<file path="config.mk">
export PLATFORM = asap7
export DESIGN_NAME = lbc_serial_rx_flat
export DESIGN_NICKNAME = d
export VERILOG_FILES = /design/src/rtl/lbc_pkg.sv /design/src/rtl/lbc_serial_rx_if.sv /design/src/rtl/sync_edge.sv /design/src/rtl/lbc_serial_rx.sv /design/src/flat_wrapper.sv
export SDC_FILE = /design/constraint.sdc
export NUM_CORES = 1
export LEC_CHECK = 0
export BUFFER_PORTS_ARGS = -buffer_cell BUFx2_ASAP7_75t_R
export CORE_MARGIN = 1
export CORE_UTILIZATION = 59
export CORNER = TC
export CTS_CLUSTER_DIAMETER = 50
export CTS_CLUSTER_SIZE = 8
export DETAILED_ROUTE_END_ITERATION = 10
export GPL_TIMING_DRIVEN = 1
export PLACE_DENSITY = 0.81
export SLEW_MARGIN = 10
export SYNTH_ARGS = -nofsm -noshare
export SYNTH_HDL_FRONTEND = slang
export SYNTH_SLANG_ARGS = --single-unit
export TNS_END_PERCENT = 20
</file>
<file path="constraint.sdc">
# times in ps, capacitances in fF
create_clock -name clk -period 374 [get_ports clk]
set_clock_uncertainty 20 [all_clocks]
set_input_delay 18.7 -clock clk [delete_from_list [all_inputs] [get_ports clk]]
set_output_delay 18.7 -clock clk [all_outputs]
set_load 0.5 [all_outputs]
</file>
<file path="src/rtl/lbc_pkg.sv">
// Shared constants for the LED board controller serial receiver: latch commands,
// default widths and the receiver FSM state type.
package lbc_pkg;

    localparam int unsigned LBC_WORD_W = 48;
    localparam int unsigned LBC_CMD_W  = 4;

    localparam int unsigned WRTGS     = 1;
    localparam int unsigned LATGS     = 3;
    localparam int unsigned WRTFC     = 5;
    localparam int unsigned LINERESET = 7;
    localparam int unsigned READFC    = 11;
    localparam int unsigned TMGRST    = 13;
    localparam int unsigned FCWRTEN   = 15;

    typedef enum logic {
        IDLE  = 1'b0,
        LATCH = 1'b1
    } rx_state_e;

endpackage

</file>
<file path="src/rtl/lbc_serial_rx_if.sv">
// Serial-in / captured-word bundle of lbc_serial_rx; frame_err present only
// when LBC_RX_FRAME_ERR_EN is defined.
interface lbc_serial_rx_if
    import lbc_pkg::*;
#(
    parameter int WORD_W = LBC_WORD_W,
    parameter int CMD_W  = LBC_CMD_W
);
    logic              sclk;
    logic              sin;
    logic              lat;
    logic [WORD_W-1:0] word;
    logic [CMD_W-1:0]  cmd;
    logic              valid;
`ifdef LBC_RX_FRAME_ERR_EN
    logic              frame_err;

    modport master (output sclk, sin, lat, input word, cmd, valid, frame_err);
    modport slave  (input sclk, sin, lat, output word, cmd, valid, frame_err);
`else
    modport master (output sclk, sin, lat, input word, cmd, valid);
    modport slave  (input sclk, sin, lat, output word, cmd, valid);
`endif
endinterface

</file>
<file path="src/rtl/sync_edge.sv">
// Two-flop synchronizer with registered rise/fall strobes; strobes stay quiet
// until the pipeline has refilled after reset so a level present at release is not an edge.
module sync_edge (
    input  logic clk,
    input  logic nrst,
    input  logic d,
    output logic level,
    output logic rise,
    output logic fall
);
    logic       s1;
    logic       s2;
    logic [1:0] arm;

    // Strobes are computed from s1 vs s2 so they line up with s2 changing,
    // giving edge-to-strobe latency of two clk.
    always_ff @(posedge clk or negedge nrst) begin
        if (!nrst) begin
            s1   <= 1'b0;
            s2   <= 1'b0;
            arm  <= '0;
            rise <= 1'b0;
            fall <= 1'b0;
        end else begin
            s1   <= d;
            s2   <= s1;
            arm  <= {arm[0], 1'b1};
            rise <= arm[1] & s1 & ~s2;
            fall <= arm[1] & ~s1 & s2;
        end
    end

    assign level = s2;

endmodule

</file>
<file path="src/rtl/lbc_serial_rx.sv">
// LED board controller serial receiver: shifts sin on sclk, counts sclk edges during lat
// and captures word/cmd on lat fall. Define LBC_RX_FRAME_ERR_EN to add the frame_err output.
module lbc_serial_rx
    import lbc_pkg::*;
#(
    parameter int WORD_W = LBC_WORD_W,
    parameter int CMD_W  = LBC_CMD_W
) (
    input  logic            clk,
    input  logic            nrst,
    lbc_serial_rx_if.slave  bus
);
    logic       sclk_rise;
    logic       lat_rise;
    logic       lat_fall;
    logic       sin_level;
    logic [4:0] sync_unused;

    sync_edge u_sync_sclk (
        .clk(clk), .nrst(nrst), .d(bus.sclk),
        .level(sync_unused[0]), .rise(sclk_rise), .fall(sync_unused[1])
    );
    sync_edge u_sync_sin (
        .clk(clk), .nrst(nrst), .d(bus.sin),
        .level(sin_level), .rise(sync_unused[2]), .fall(sync_unused[3])
    );
    sync_edge u_sync_lat (
        .clk(clk), .nrst(nrst), .d(bus.lat),
        .level(sync_unused[4]), .rise(lat_rise), .fall(lat_fall)
    );

    rx_state_e         state;
    rx_state_e         state_nxt;
    logic [WORD_W-1:0] shreg;
    logic [WORD_W-1:0] shreg_nxt;
    logic [CMD_W-1:0]  cnt;
    logic [CMD_W-1:0]  cnt_nxt;
    logic              capture;
    logic [WORD_W-1:0] word_q;
    logic [CMD_W-1:0]  cmd_q;
    logic              valid_q;

    // Capture uses the next-state shift/count so an sclk edge coinciding
    // with the lat fall is included in the snapshot.
    always_comb begin
        state_nxt = state;
        shreg_nxt = shreg;
        cnt_nxt   = cnt;
        capture   = 1'b0;
        if (sclk_rise) begin
            shreg_nxt = {shreg[WORD_W-2:0], sin_level};
        end
        case (state)
            IDLE: begin
                if (lat_rise) begin
                    state_nxt = LATCH;
                    cnt_nxt   = '0;
                end
            end
            LATCH: begin
                if (sclk_rise && (cnt != '1)) begin
                    cnt_nxt = cnt + 1'b1;
                end
                if (lat_fall) begin
                    state_nxt = IDLE;
                    capture   = 1'b1;
                end
            end
            default: state_nxt = IDLE;
        endcase
    end

    always_ff @(posedge clk or negedge nrst) begin
        if (!nrst) begin
            state   <= IDLE;
            shreg   <= '0;
            cnt     <= '0;
            word_q  <= '0;
            cmd_q   <= '0;
            valid_q <= 1'b0;
        end else begin
            state   <= state_nxt;
            shreg   <= shreg_nxt;
            cnt     <= cnt_nxt;
            valid_q <= capture;
            if (capture) begin
                word_q <= shreg_nxt;
                cmd_q  <= cnt_nxt;
            end
        end
    end

    assign bus.word  = word_q;
    assign bus.cmd   = cmd_q;
    assign bus.valid = valid_q;

`ifdef LBC_RX_FRAME_ERR_EN
    logic [7:0] bit_cnt;
    logic       err_pend;
    logic       frame_err_q;

    // Frame length is judged on edges seen before lat rises; the count
    // restarts at each capture.
    always_ff @(posedge clk or negedge nrst) begin
        if (!nrst) begin
            bit_cnt     <= '0;
            err_pend    <= 1'b0;
            frame_err_q <= 1'b0;
        end else begin
            if (capture) begin
                bit_cnt     <= '0;
                frame_err_q <= err_pend;
            end else if (sclk_rise && (bit_cnt != '1)) begin
                bit_cnt <= bit_cnt + 8'd1;
            end
            if ((state == IDLE) && lat_rise) begin
                err_pend <= ({24'd0, bit_cnt} != 32'(WORD_W));
            end
        end
    end

    assign bus.frame_err = frame_err_q;
`endif

endmodule
</file>
<file path="src/flat_wrapper.sv">
// flat-port wrapper written by rule: the top's interface ports become plain ports
module lbc_serial_rx_flat import lbc_pkg::*;
#(
    parameter int WORD_W = LBC_WORD_W,
    parameter int CMD_W  = LBC_CMD_W
)
  (clk, nrst, bus_sclk, bus_sin, bus_lat, bus_word, bus_cmd, bus_valid);
  lbc_serial_rx_if #(.WORD_W(WORD_W), .CMD_W(CMD_W)) bus_i ();
  input  logic clk;
  input  logic nrst;
  input wire logic [$bits(bus_i.sclk)-1:0] bus_sclk;
  input wire logic [$bits(bus_i.sin)-1:0] bus_sin;
  input wire logic [$bits(bus_i.lat)-1:0] bus_lat;
  output wire logic [$bits(bus_i.word)-1:0] bus_word;
  output wire logic [$bits(bus_i.cmd)-1:0] bus_cmd;
  output wire logic [$bits(bus_i.valid)-1:0] bus_valid;
  assign bus_i.sclk = bus_sclk;
  assign bus_i.sin = bus_sin;
  assign bus_i.lat = bus_lat;
  assign bus_word = bus_i.word;
  assign bus_cmd = bus_i.cmd;
  assign bus_valid = bus_i.valid;
  lbc_serial_rx #(.WORD_W(WORD_W), .CMD_W(CMD_W)) u_core (.clk(clk), .nrst(nrst), .bus(bus_i));
endmodule
</file>
# == After elaboration in Yosys (flattened, before gate mapping) ==
# Index checks and enable logic that the tools add are counted.
# Widths: inputs -> output; s select.
# totals
ff_bits,119
input_bits,5
output_inout_bits,53
word_cells,39
# op_classes
addsub,1
n_eq_ne,1
mux,9
n_bitwise,10
n_reduce_logical,1
# op_table
op,count
$mux 48,1
$mux 4,2
$pmux 4 s2,1
$and 1x1->1,6
$add 4x1->4 const B,1
$mux 1,4
$ne 4x4->1 const B,1
$not 1->1,4
$pmux 1 s2,1
$logic_and 1x1->1,1

# == Depth between registers and ports, before layout ==
# Gate-level depths: netlist of run 1.
# logic_depth
ltp_word,4
mapped_depth,6
ltp_nobuf,4

# == Hierarchy ==
# Synthesis of run 1 repeated with hierarchy kept, for this count alone.
# unflattened
cells_unflattened,463
area_unflattened_um2,76.414
# modules_own_cells
mod,n_inst,cells_each,area_each_um2,seq_area_each_um2
lbc_serial_rx,1,418,67.884,40.182
sync_edge,3,15,2.843,2.274

# == Worst setup path after synthesis of run 1 ==
# OpenSTA, ideal clock, no wires.
# synth_path
path_kind,flip-flop to flip-flop
startpoint,register u_core.u_sync_sclk.rise
endpoint,"register u_core.cmd_q[1], in the netlist u_core.bus.cmd[1]"
setup_ps,8.4
arrival_time_ps,197.7
path_slack_ps,147.9
stages_incl_launch_ff,5
path_buffers,1
synth_period_minus_slack_ps,226.1
path_cell_list,DFFASRHQNx1 BUFx3 OR4x2 OA211x2 AO21x2
# synth_between
elab_chain_len,3
# synth_lines
element,line_no,text
"start, declared",sync_edge.sv:8,"output logic rise,"
"start signal, assigned",sync_edge.sv:28,rise <= arm[1] & s1 & ~s2;
$logic_and 1x1->1,lbc_serial_rx.sv:61,if (sclk_rise && (cnt != '1)) begin
$mux 4,lbc_serial_rx.sv:61,
$pmux 4 s2,lbc_serial_rx.sv:53,case (state)
"end signal, assigned",lbc_serial_rx.sv:88,cmd_q <= cnt_nxt;
"end, declared",lbc_serial_rx.sv:40,logic [CMD_W-1:0] cmd_q;
# Every way passes these cells.
# A chain may end at the register's enable or synchronous reset.

# == Final worst setup path of run 1 ==
# layout_path
startpoint,register u_core.u_sync_sclk.rise
endpoint,"register u_core.word_q[9], in the netlist u_core.bus.word[9]"
# layout_between
elab_chain_len,1
# layout_lines
element,line_no,text
$mux 48,lbc_serial_rx.sv:50,if (sclk_rise) begin
net u_core.shreg_nxt[9],lbc_serial_rx.sv:35,logic [WORD_W-1:0] shreg_nxt;
"end signal, assigned",lbc_serial_rx.sv:87,word_q <= shreg_nxt;
"end, declared",lbc_serial_rx.sv:39,logic [WORD_W-1:0] word_q;
# The timed path passes the listed nets, and every way through them passes these cells.

==> results of run 1 <==
## area by class of cell
cell class              count  area (µm²)  area share (%)
well taps                  80       2.333           2.601
clock buffers              28       5.365           5.982
multi-input cells         223       20.82           23.21
tie cells                 118       5.161           5.754
clock inverters             4      0.2916          0.3251
repair buffers             86       6.488           7.233
inverters                 111       4.884           5.445
flip-flops and latches    117       44.35           49.45
## metrics by stage
stage	power, mW	setup slack [ps]	hold WS [ps]	instances	instance area, µm²
final	1.392	111.5	-2.327	767	89.70
after floorplan	0.8476	147.9	-22.46	594	77.74
after CTS	1.400	111.7	2.617	767	89.70
after detailed placement	0.9539	116.4	4.288	712	82.36
after global placement	0.9462	123.8	4.099	712	82.36
after global routing	1.440	103.6	0.6811	767	89.70
## power by group through the flow
stage | clock [mW] | combinational [mW] | sequential [mW]
final | 0.441 | 0.393 | 0.558
after CTS | 0.444 | 0.397 | 0.558
after global routing | 0.458 | 0.419 | 0.564
after floorplan | 0 | 0.294 | 0.554
after detailed placement | 0 | 0.389 | 0.565
after global placement | 0 | 0.384 | 0.562
## layer usage
metal,share of wire [%],track usage [%],wire length [µm]
M2,35,18.71,399
M3,52,18.53,601
M4,9.9,3.767,114
M5,3.0,3.327,35
M6,0,0,0
M7,0,0,0
## cells by family (layout without fill, tap and decap cells)
kind of cell / after synthesis / after routing
buf+inv: 136 / 229
flops: 117 / 117
compound gates: 112 / 112
simple gates: 111 / 111
other cells: 1 / 118
## path summary, 6_finish.rpt
path	slack [ps]	endpoint	startpoint
worst max-delay path	112	u_core.bus.word[9]	u_core.u_sync_sclk.rise
worst min-delay path	-2	u_core.bus.word[27]	nrst
worst max register to register	112	u_core.bus.word[9]	u_core.u_sync_sclk.rise
worst min register to register	24	u_core.u_sync_sin.level	u_core.u_sync_sin.s1
max in group asynchronous	268	u_core.bus.word[47]	nrst
min in group clk	21	u_core.u_sync_sin.s1	bus_sin
## flip-flops by register name, indices dropped and copies added (netlist names), 4 cells and up
register         cells
u_core.shreg        48
u_core.cnt           4
u_core.bus.cmd       4
u_core.bus.word     48
## cells in the final DEF, fill, tap and decap left out, drive strengths merged, types with 3 or more instances in the layout
| cell type | netlist | routed |
|---|---|---|
| OA21 | 50 | 50 |
| TIEHI | 1 | 118 |
| AO21 | 52 | 52 |
| INV | 111 | 115 |
| DFFASRHQN | 117 | 117 |
| NAND2 | 50 | 50 |
| AND3 | 3 | 3 |
| BUF | 25 | 114 |
| AND2 | 49 | 49 |
| NOR2 | 4 | 4 |
## worst max-delay path, cell delays in order, from the launching register on
cell and delay [ps]:
DFFASRHQNx1 70, BUFx3 64, NAND2x1 34, OA21x2 28, AO21x1 19
## timing repair
item,4_1_cts,5_1_grt
hold endpoints to repair,46,0
hold buffers,23,0
setup endpoints to repair,0,0
==> impl_metrics.toml, run 1 <==
[status]
outcome = "finished, violations left"
failed_checks = "hold timing"

[clock_network]
cts_setup_buffers = 0
cts_made_buffers = 17
cts_resized = 0
clockBufferDepth = 2
root_buffer = "BUFx4"
clk_latency_ps = 82
cts_tree = "built"
path_clk_slew_ps = 13
numClockSinks = 117
cts_htree_levels = 4

[synth]
yosys.area_share.simple_pct = 13.43
synth_commonest_cells = "117 x DFFASRHQNx1, 110 x INVx1, 51 x AO21x1, 50 x NAND2x1, 50 x OA21x2"
synth_ff_type = "DFFASRHQNx1"
synth.distinct_cells = 26
synth-seq-cells = 117
yosysSeqAreaShare_pct = 61.07
synth_compound_area_share_pct = 15.24
synthXorXnorAreaFrac_pct = 0
synth.top_cell.area_share_pct = 61.07
yosys_warnings = 1
synth_area_um2 = 72.62
synth_comb_area_leader = "compound AO/OA/AOI/OAI gates"
yosys.area.top_type = "DFFASRHQNx1"
synth.area.top_cells = "DFFASRHQNx1 61%, OA21x2 7.0%, INVx1 6.6%, AO21x1 6.1%, NAND2x1 6.0%"
syn-instance-count = 477
synthAdderAreaFrac_pct = 0
synthArstFlopShare_pct = 100.0
yosysMostFrequentCell = "DFFASRHQNx1"
synth.avg_cell_area_um2 = 0.1522

[timing]
holdWs_ps = -2.327
rsz0062_at_grt = "no"
slew_headroom_pct = 36.30
min_period_ps = 262.5
hold_violations = 5
fmax_mhz = 3810
setup_viol = 0
slew_violations = 0
tns_ps = 0
period_share_pct = 70.19
worstMarginPinSlew_ps = 203.9

[setup_path]
arrival_ps = 304
crit_required_ps = 415
worstPathMaxFanout = 43
cp-end-kind = "flop"
r2r_cells = 4
setup.worst_path.start_class = "flop"
worstSetupPathType = "flop to flop"

[drt]
via_per_inst = 5.823
detail-route-antenna-nets = 0
vias = 4466
detailedRoute.firstPassIterationCount = 4
route.detailed.drc = 0
drtIter0Drc = 142
routedWlPerCell_um = 1.501
routed_wirelength_mm = 1.151

[layout]
diodes = 0
fin_util_pct = 75.39
nets = 679
area_growth_pct = 23.51
fillers = 598
drive_gt1_share_pct = 32.90

[floorplan]
die_h_um = 13.09
fp.dieW_um = 13.09
die_area_um2 = 171.5
start_util_pct = 61.04
core-area_um2 = 119.0
row_count = 40
pin_count = 58

[flow_run]
maxCapViolations = 0

[worst_hold_path]
hp-class = "input pin to async pin"

[grt]
grt_max_degree = 58
grt_pass1_vias = 4353
grt.total_usage_pct = 8.952
grt-ovfl-total = 0
grt_pass1_wl_mm = 1.939

[pwr]
netSwitchingPower_mw = 0.3689
ir_worst_vdd_mv = 8.804
power.density_nw_per_um2 = 15520
p_clk_share_pct = 31.7
power_frac_comb_pct = 28.2
seqPwrFrac_pct = 40.0
power_leakage_nw = 58.28
intPower_mw = 1.023
switching_share_pct = 26.50

[placed_design]
place_congestion = 0.4981
post-dp-hpwl_um = 728
io_buffers = 57
Note: power is estimated with default switching activity, not from simulation.
==> run 2, diff against run 1 <==
--- a/config.mk
+++ b/config.mk
@@ -5,15 +5,16 @@
 export SDC_FILE = /design/constraint.sdc
 export NUM_CORES = 1
 export LEC_CHECK = 0
+export ABC_AREA = 1
 export BUFFER_PORTS_ARGS = -buffer_cell BUFx2_ASAP7_75t_R
 export CORE_MARGIN = 1
-export CORE_UTILIZATION = 59
+export CORE_UTILIZATION = 53
 export CORNER = TC
 export CTS_CLUSTER_DIAMETER = 50
 export CTS_CLUSTER_SIZE = 8
 export DETAILED_ROUTE_END_ITERATION = 10
 export GPL_TIMING_DRIVEN = 1
-export PLACE_DENSITY = 0.81
+export PLACE_DENSITY = 0.77
 export SLEW_MARGIN = 10
 export SYNTH_ARGS = -nofsm -noshare
 export SYNTH_HDL_FRONTEND = slang
==> constraint.sdc (replaced) <==
# times in ps, capacitances in fF
create_clock -name clk -period 230 [get_ports clk]
set_clock_uncertainty 20 [all_clocks]
set_input_delay 11.5 -clock clk [delete_from_list [all_inputs] [get_ports clk]]
set_output_delay 11.5 -clock clk [all_outputs]
set_load 0.5 [all_outputs]
==> impl_metrics.toml, run 2 <==
[status]
outcome = "finished, violations left"
failed_checks = "setup timing"

[clock_network]
root_buffer = "BUFx4"
clockBufferDepth = 2
cts_tree = "built"
cts_htree_levels = 4
path_clk_slew_ps = 14
cts_made_buffers = 17
numClockSinks = 117
clk_latency_ps = 82

[drt]
drtIter0Drc = 89
vias = 4490
routed_wirelength_mm = 1.151
via_per_inst = 5.662
route.detailed.drc = 0
detail-route-antenna-nets = 0
detailedRoute.firstPassIterationCount = 3
routedWlPerCell_um = 1.451

[worst_hold_path]
hp-class = "input pin to async pin"

[timing]
period_share_pct = 100.2
timing.final.ws_setup_ps = -0.5487
fmax_mhz = 4337
rsz0062_at_grt = "yes"
tns_ps = -0.7870
holdWs_ps = 1.200
hold_violations = 0
slew_violations = 0
worstMarginPinSlew_ps = 171.9
min_period_ps = 230.5
setup_viol = 2
slew_headroom_pct = 46.28

[synth]
yosysSeqAreaShare_pct = 60.31
yosysMostFrequentCell = "DFFASRHQNx1"
synth_commonest_cells = "117 x DFFASRHQNx1, 116 x INVx1, 58 x NOR2x1, 52 x AOI21x1, 47 x OA21x2"
yosys.area.top_type = "DFFASRHQNx1"
synth.top_cell.area_share_pct = 60.31
synth_area_um2 = 73.54
yosys_warnings = 1
synthArstFlopShare_pct = 100.0
synth.avg_cell_area_um2 = 0.1535
synth_ff_type = "DFFASRHQNx1"
synth.distinct_cells = 20
syn-instance-count = 479
synth-seq-cells = 117
synth.area.top_cells = "DFFASRHQNx1 60%, AOI21x1 8.2%, INVx1 6.9%, NOR2x1 6.9%, OA21x2 6.5%"

[grt]
grt_pass1_vias = 4495
grt_max_degree = 44
grt-ovfl-total = 0
grt_pass1_wl_mm = 1.980
grt.total_usage_pct = 8.014

[setup_path]
arrival_ps = 272
cp-end-kind = "flop"
r2r_cells = 5
rrSetupSlack_ps = -0.5
reg2reg_to = "u_core.bus.cmd[0]"
setup.worst_path.start_class = "flop"
crit_required_ps = 271
r2r-start = "u_core.state"
worstSetupPathType = "flop to flop"
worstPathMaxFanout = 15

[flow_run]
maxCapViolations = 0

[floorplan]
pin_count = 58
die_area_um2 = 189.9
core-area_um2 = 136.0
start_util_pct = 54.06
fp.dieW_um = 13.78
row_count = 43
die_h_um = 13.78

[placed_design]
place_congestion = 0.5332
dpl_cell_area_um2 = 85.96
post-dp-hpwl_um = 803.5
io_buffers = 57

[layout]
regArea_um2 = 44.35
fillers = 684
multi_input_area_um2 = 22.05
diodes = 0
nets = 699
area_growth_pct = 27.64
drive_gt1_share_pct = 32.81
final_cell_mix = "118 x TIEHIx1, 117 x DFFASRHQNx1, 116 x INVx1, 80 x BUFx2, 56 x NOR2x1"
design_area_um2 = 93.87
final_common_cell = "TIEHIx1"

[pwr]
power_leakage_nw = 66.83
ir_worst_vdd_mv = 9.583
power.density_nw_per_um2 = 21110
power_mw = 1.981
[run 2: changes by cell type in the layout (fill, tap and decap cells not counted), sizes merged, moves of 2 or more]
cell / change
OA211: -2
INV: +7
OR4: -2
NOR2: +55
AND2: -46
OR2: +45
BUF: +13
AOI21: +51
OR3: -2
AO21: -46
NAND2: -46
OA21: -3
OA22: -2
[run 2: logic make-up (layout without fill, tap and decap cells)]
family	Yosys count	in the layout	share of synthesized area, %
AND/OR/NAND/NOR	116	116	13.98
buffers and inverters	138	249	9.814
AO/OA/AOI/OAI	107	107	15.84
flip-flops	117	117	60.31
other	1	118	0.05948
[run 2: how the worst max path moves through the flow]
| stage | depth (start not counted) | from | slack, ps | end |
|---|---|---|---|---|
| floorplan | 4 | u_core.u_sync_sclk.rise | 2 | u_core.bus.word[27] |
| global placement | 5 | u_core.u_sync_sclk.rise | -3 | u_core.bus.word[44] |
| detailed placement | 5 | u_core.u_sync_sclk.rise | -6 | u_core.bus.word[44] |
| CTS | 4 | u_core.state | -2 | u_core.bus.word[28] |
| global route | 5 | u_core.state | -6 | u_core.bus.word[11] |
| finish | 5 | u_core.state | -0.5 | u_core.bus.cmd[0] |
[run 2: area by class of cell]
| class | instances | area share (%) |
|---|---|---|
| clock buffers | 27 | 5.390 |
| inverters | 117 | 5.499 |
| tie cells | 118 | 5.499 |
| multi-input cells | 223 | 23.49 |
| well taps | 86 | 2.672 |
| clock inverters | 5 | 0.3883 |
| flip-flops and latches | 117 | 47.25 |
| repair buffers | 100 | 9.817 |
[run 2: repair_timing]
action | in CTS | in global routing
pin swaps | 0 | 1
hold buffers | 22 | 0
hold endpoints to repair | 120 | 0
setup endpoints to repair | 8 | 39
gates resized for setup | 0 | 9
setup buffers | 1 | 0
[run 2: power by group]
part	leakage, nW	internal [mW]	switching (mW)
clock network	7.80	0.453	0.239
registers	19.0	0.681	0.0520
logic	40.0	0.266	0.290
[run 2: worst max-delay path: stages, from the launching register on]
cell and delay (ps):
DFFASRHQNx1 77, NOR2x2 24, BUFx6f 27, BUFx12f 24, NOR2x1 16, AOI21x1 14
[run 2: per-layer routing]
metal  part of all wire, %  wire (µm)  track usage, %  up-vias
M5                     3.6         41           3.372        0
M4                     7.2         83           2.817       54
M1                       -          -               -     1733
M6                       0          0               0        0
M3                      53        615           16.86      203
M7                       0          0               0        -
M2                      36        410           16.32     2500
[run 2: per-stage QoR]
| step | cells | utilization [%] | worst slack, ps |
|---|---|---|---|
| CTS | 793 | 68.46 | -2.179 |
| global placement | 738 | 63.19 | -2.929 |
| global route | 793 | 69.00 | -5.578 |
| finish | 793 | 69.00 | -0.5487 |
| detailed placement | 738 | 63.19 | -6.045 |
| floorplan | 596 | - | 2.475 |
==> run 3, diff against run 2 <==
--- a/config.mk
+++ b/config.mk
@@ -7,14 +7,16 @@
 export LEC_CHECK = 0
 export ABC_AREA = 1
 export BUFFER_PORTS_ARGS = -buffer_cell BUFx2_ASAP7_75t_R
+export CELL_PAD_IN_SITES_DETAIL_PLACEMENT = 2
+export CELL_PAD_IN_SITES_GLOBAL_PLACEMENT = 2
 export CORE_MARGIN = 1
-export CORE_UTILIZATION = 53
+export CORE_UTILIZATION = 37
 export CORNER = TC
 export CTS_CLUSTER_DIAMETER = 50
 export CTS_CLUSTER_SIZE = 8
 export DETAILED_ROUTE_END_ITERATION = 10
 export GPL_TIMING_DRIVEN = 1
-export PLACE_DENSITY = 0.77
+export PLACE_DENSITY_LB_ADDON = 0.1
 export SLEW_MARGIN = 10
 export SYNTH_ARGS = -nofsm -noshare
 export SYNTH_HDL_FRONTEND = slang
==> impl_metrics.toml, run 3 (synthesized netlist as in run 2, its figures left out) <==
[status]
outcome = "finished, violations left"
failed_checks = "setup timing"

[placed_design]
pre_cts_slack_ps = -13.13
io_buffers = 57
place_congestion = 0.5235
placed_cells = 755
post-dp-hpwl_um = 916.3
dpl_cell_area_um2 = 86.52

[layout]
layout.cells.non_filler = 815
area_growth_pct = 29.26
nets = 705
fillers = 1257
final_cell_mix = "118 x TIEHIx1, 117 x DFFASRHQNx1, 103 x INVx1, 81 x BUFx2, 56 x NOR2x1"
design_area_um2 = 95.06
final_common_cell = "TIEHIx1"
diodes = 0
fin_util_pct = 49.17
drive_gt1_share_pct = 35.20

[floorplan]
die_h_um = 16.10
start_util_pct = 38.04
die_area_um2 = 259.1
row_count = 51
fp.dieW_um = 16.10
core-area_um2 = 193.3
pin_count = 58

[timing]
timing.final.ws_setup_ps = -6.401
min_period_ps = 236.4
slew_violations = 0
holdWs_ps = 8.987
hold_violations = 0
setup_viol = 44
slew_headroom_pct = 55.49
tns_ps = -142.1
period_share_pct = 102.8
rsz0062_at_grt = "yes"
worstMarginPinSlew_ps = 142.4
fmax_mhz = 4230

[clock_network]
path_clk_slew_ps = 14
cts_made_buffers = 17
clk_latency_ps = 83
cts_htree_levels = 4
cts_tree = "built"
clockBufferDepth = 2
root_buffer = "BUFx4"
numClockSinks = 117

[drt]
route.detailed.drc = 0
detail-route-antenna-nets = 0
routedWlPerCell_um = 1.728
via_per_inst = 5.589
vias = 4555
detailedRoute.firstPassIterationCount = 3
routed_wirelength_mm = 1.408
drtIter0Drc = 67

[setup_path]
crit_chain = "NOR2x2 > BUFx6f > BUFx12f > NOR2x1 > AOI21x1"
worstPathMaxFanout = 8
slowest_delay_ps = 83
setup.worst_path.start_class = "flop"
arrival_ps = 278
cp-end-kind = "flop"
crit_required_ps = 271
worstSetupPathType = "flop to flop"
cpMaxStageDelayCell = "DFFASRHQNx1"

[grt]
grt-ovfl-total = 0
grt_pass1_wl_mm = 2.337
grt.total_usage_pct = 6.997
grt_pass1_vias = 4646
grt_max_degree = 35

[pwr]
power.density_nw_per_um2 = 20760
ir_worst_vdd_mv = 4.791
power_mw = 1.974
power_leakage_nw = 68.87

[flow_run]
maxCapViolations = 0

[worst_hold_path]
hp-class = "input pin to async pin"
[run 3: repair_timing]
action / in CTS / in global routing
gates resized for setup: 12 / 22
setup buffers: 3 / 2
endpoints found under the hold margin: 120 / 0
setup endpoints to repair: 91 / 86
hold buffers: 23 / 0
cloned: 1 / 0
pin swaps: 2 / 3
[run 3: worst paths after layout]
path                                           start                       to  slack [ps]  depth (start not counted)
max in group asynchronous                       nrst      u_core.bus.word[13]          73                          7
worst max-delay path                    u_core.state      u_core.bus.word[29]          -6                          5
worst max register to register          u_core.state      u_core.bus.word[29]          -6                          5
worst min-delay path                            nrst      u_core.bus.word[33]           9                          6
min in group clk                            bus_sclk    u_core.u_sync_sclk.s1          12                          7
worst min register to register  u_core.u_sync_sin.s1  u_core.u_sync_sin.level          23                          1
[run 3: where the power goes]
| part | internal, mW | total [mW] | switching (mW) |
|---|---|---|---|
| clock network | 0.429 | 0.678 | 0.248 |
| logic | 0.268 | 0.563 | 0.295 |
| registers | 0.681 | 0.734 | 0.0524 |
[run 3: critical path: cells and delay by family, from the launching register on]
kind	cells	cell delay [ps]
AO/OA/AOI/OAI	1	13
buffers and inverters	2	53
flip-flops	1	83
AND/OR/NAND/NOR	2	40
[run 3: layer usage]
layer / wire length (µm) / track usage [%] / vias to the layer above
M7: 0 / 0 / -
M6: 0 / 0 / 0
M5: 46 / 2.344 / 0
M4: 60 / 2.199 / 48
M3: 727 / 14.52 / 136
M2: 572 / 15.17 / 2626
M1: - / - / 1745
[run 3: area by class of cell]
class | count | area, µm² | area share [%]
clock inverter | 6 | 0.4520 | 0.4755
tie | 118 | 5.161 | 5.429
multi-input combinational | 223 | 22.05 | 23.19
tap | 102 | 2.974 | 3.129
sequential | 117 | 44.35 | 46.66
timing repair buffer | 106 | 9.929 | 10.44
clock buffer | 26 | 4.797 | 5.046
inverter | 117 | 5.351 | 5.629
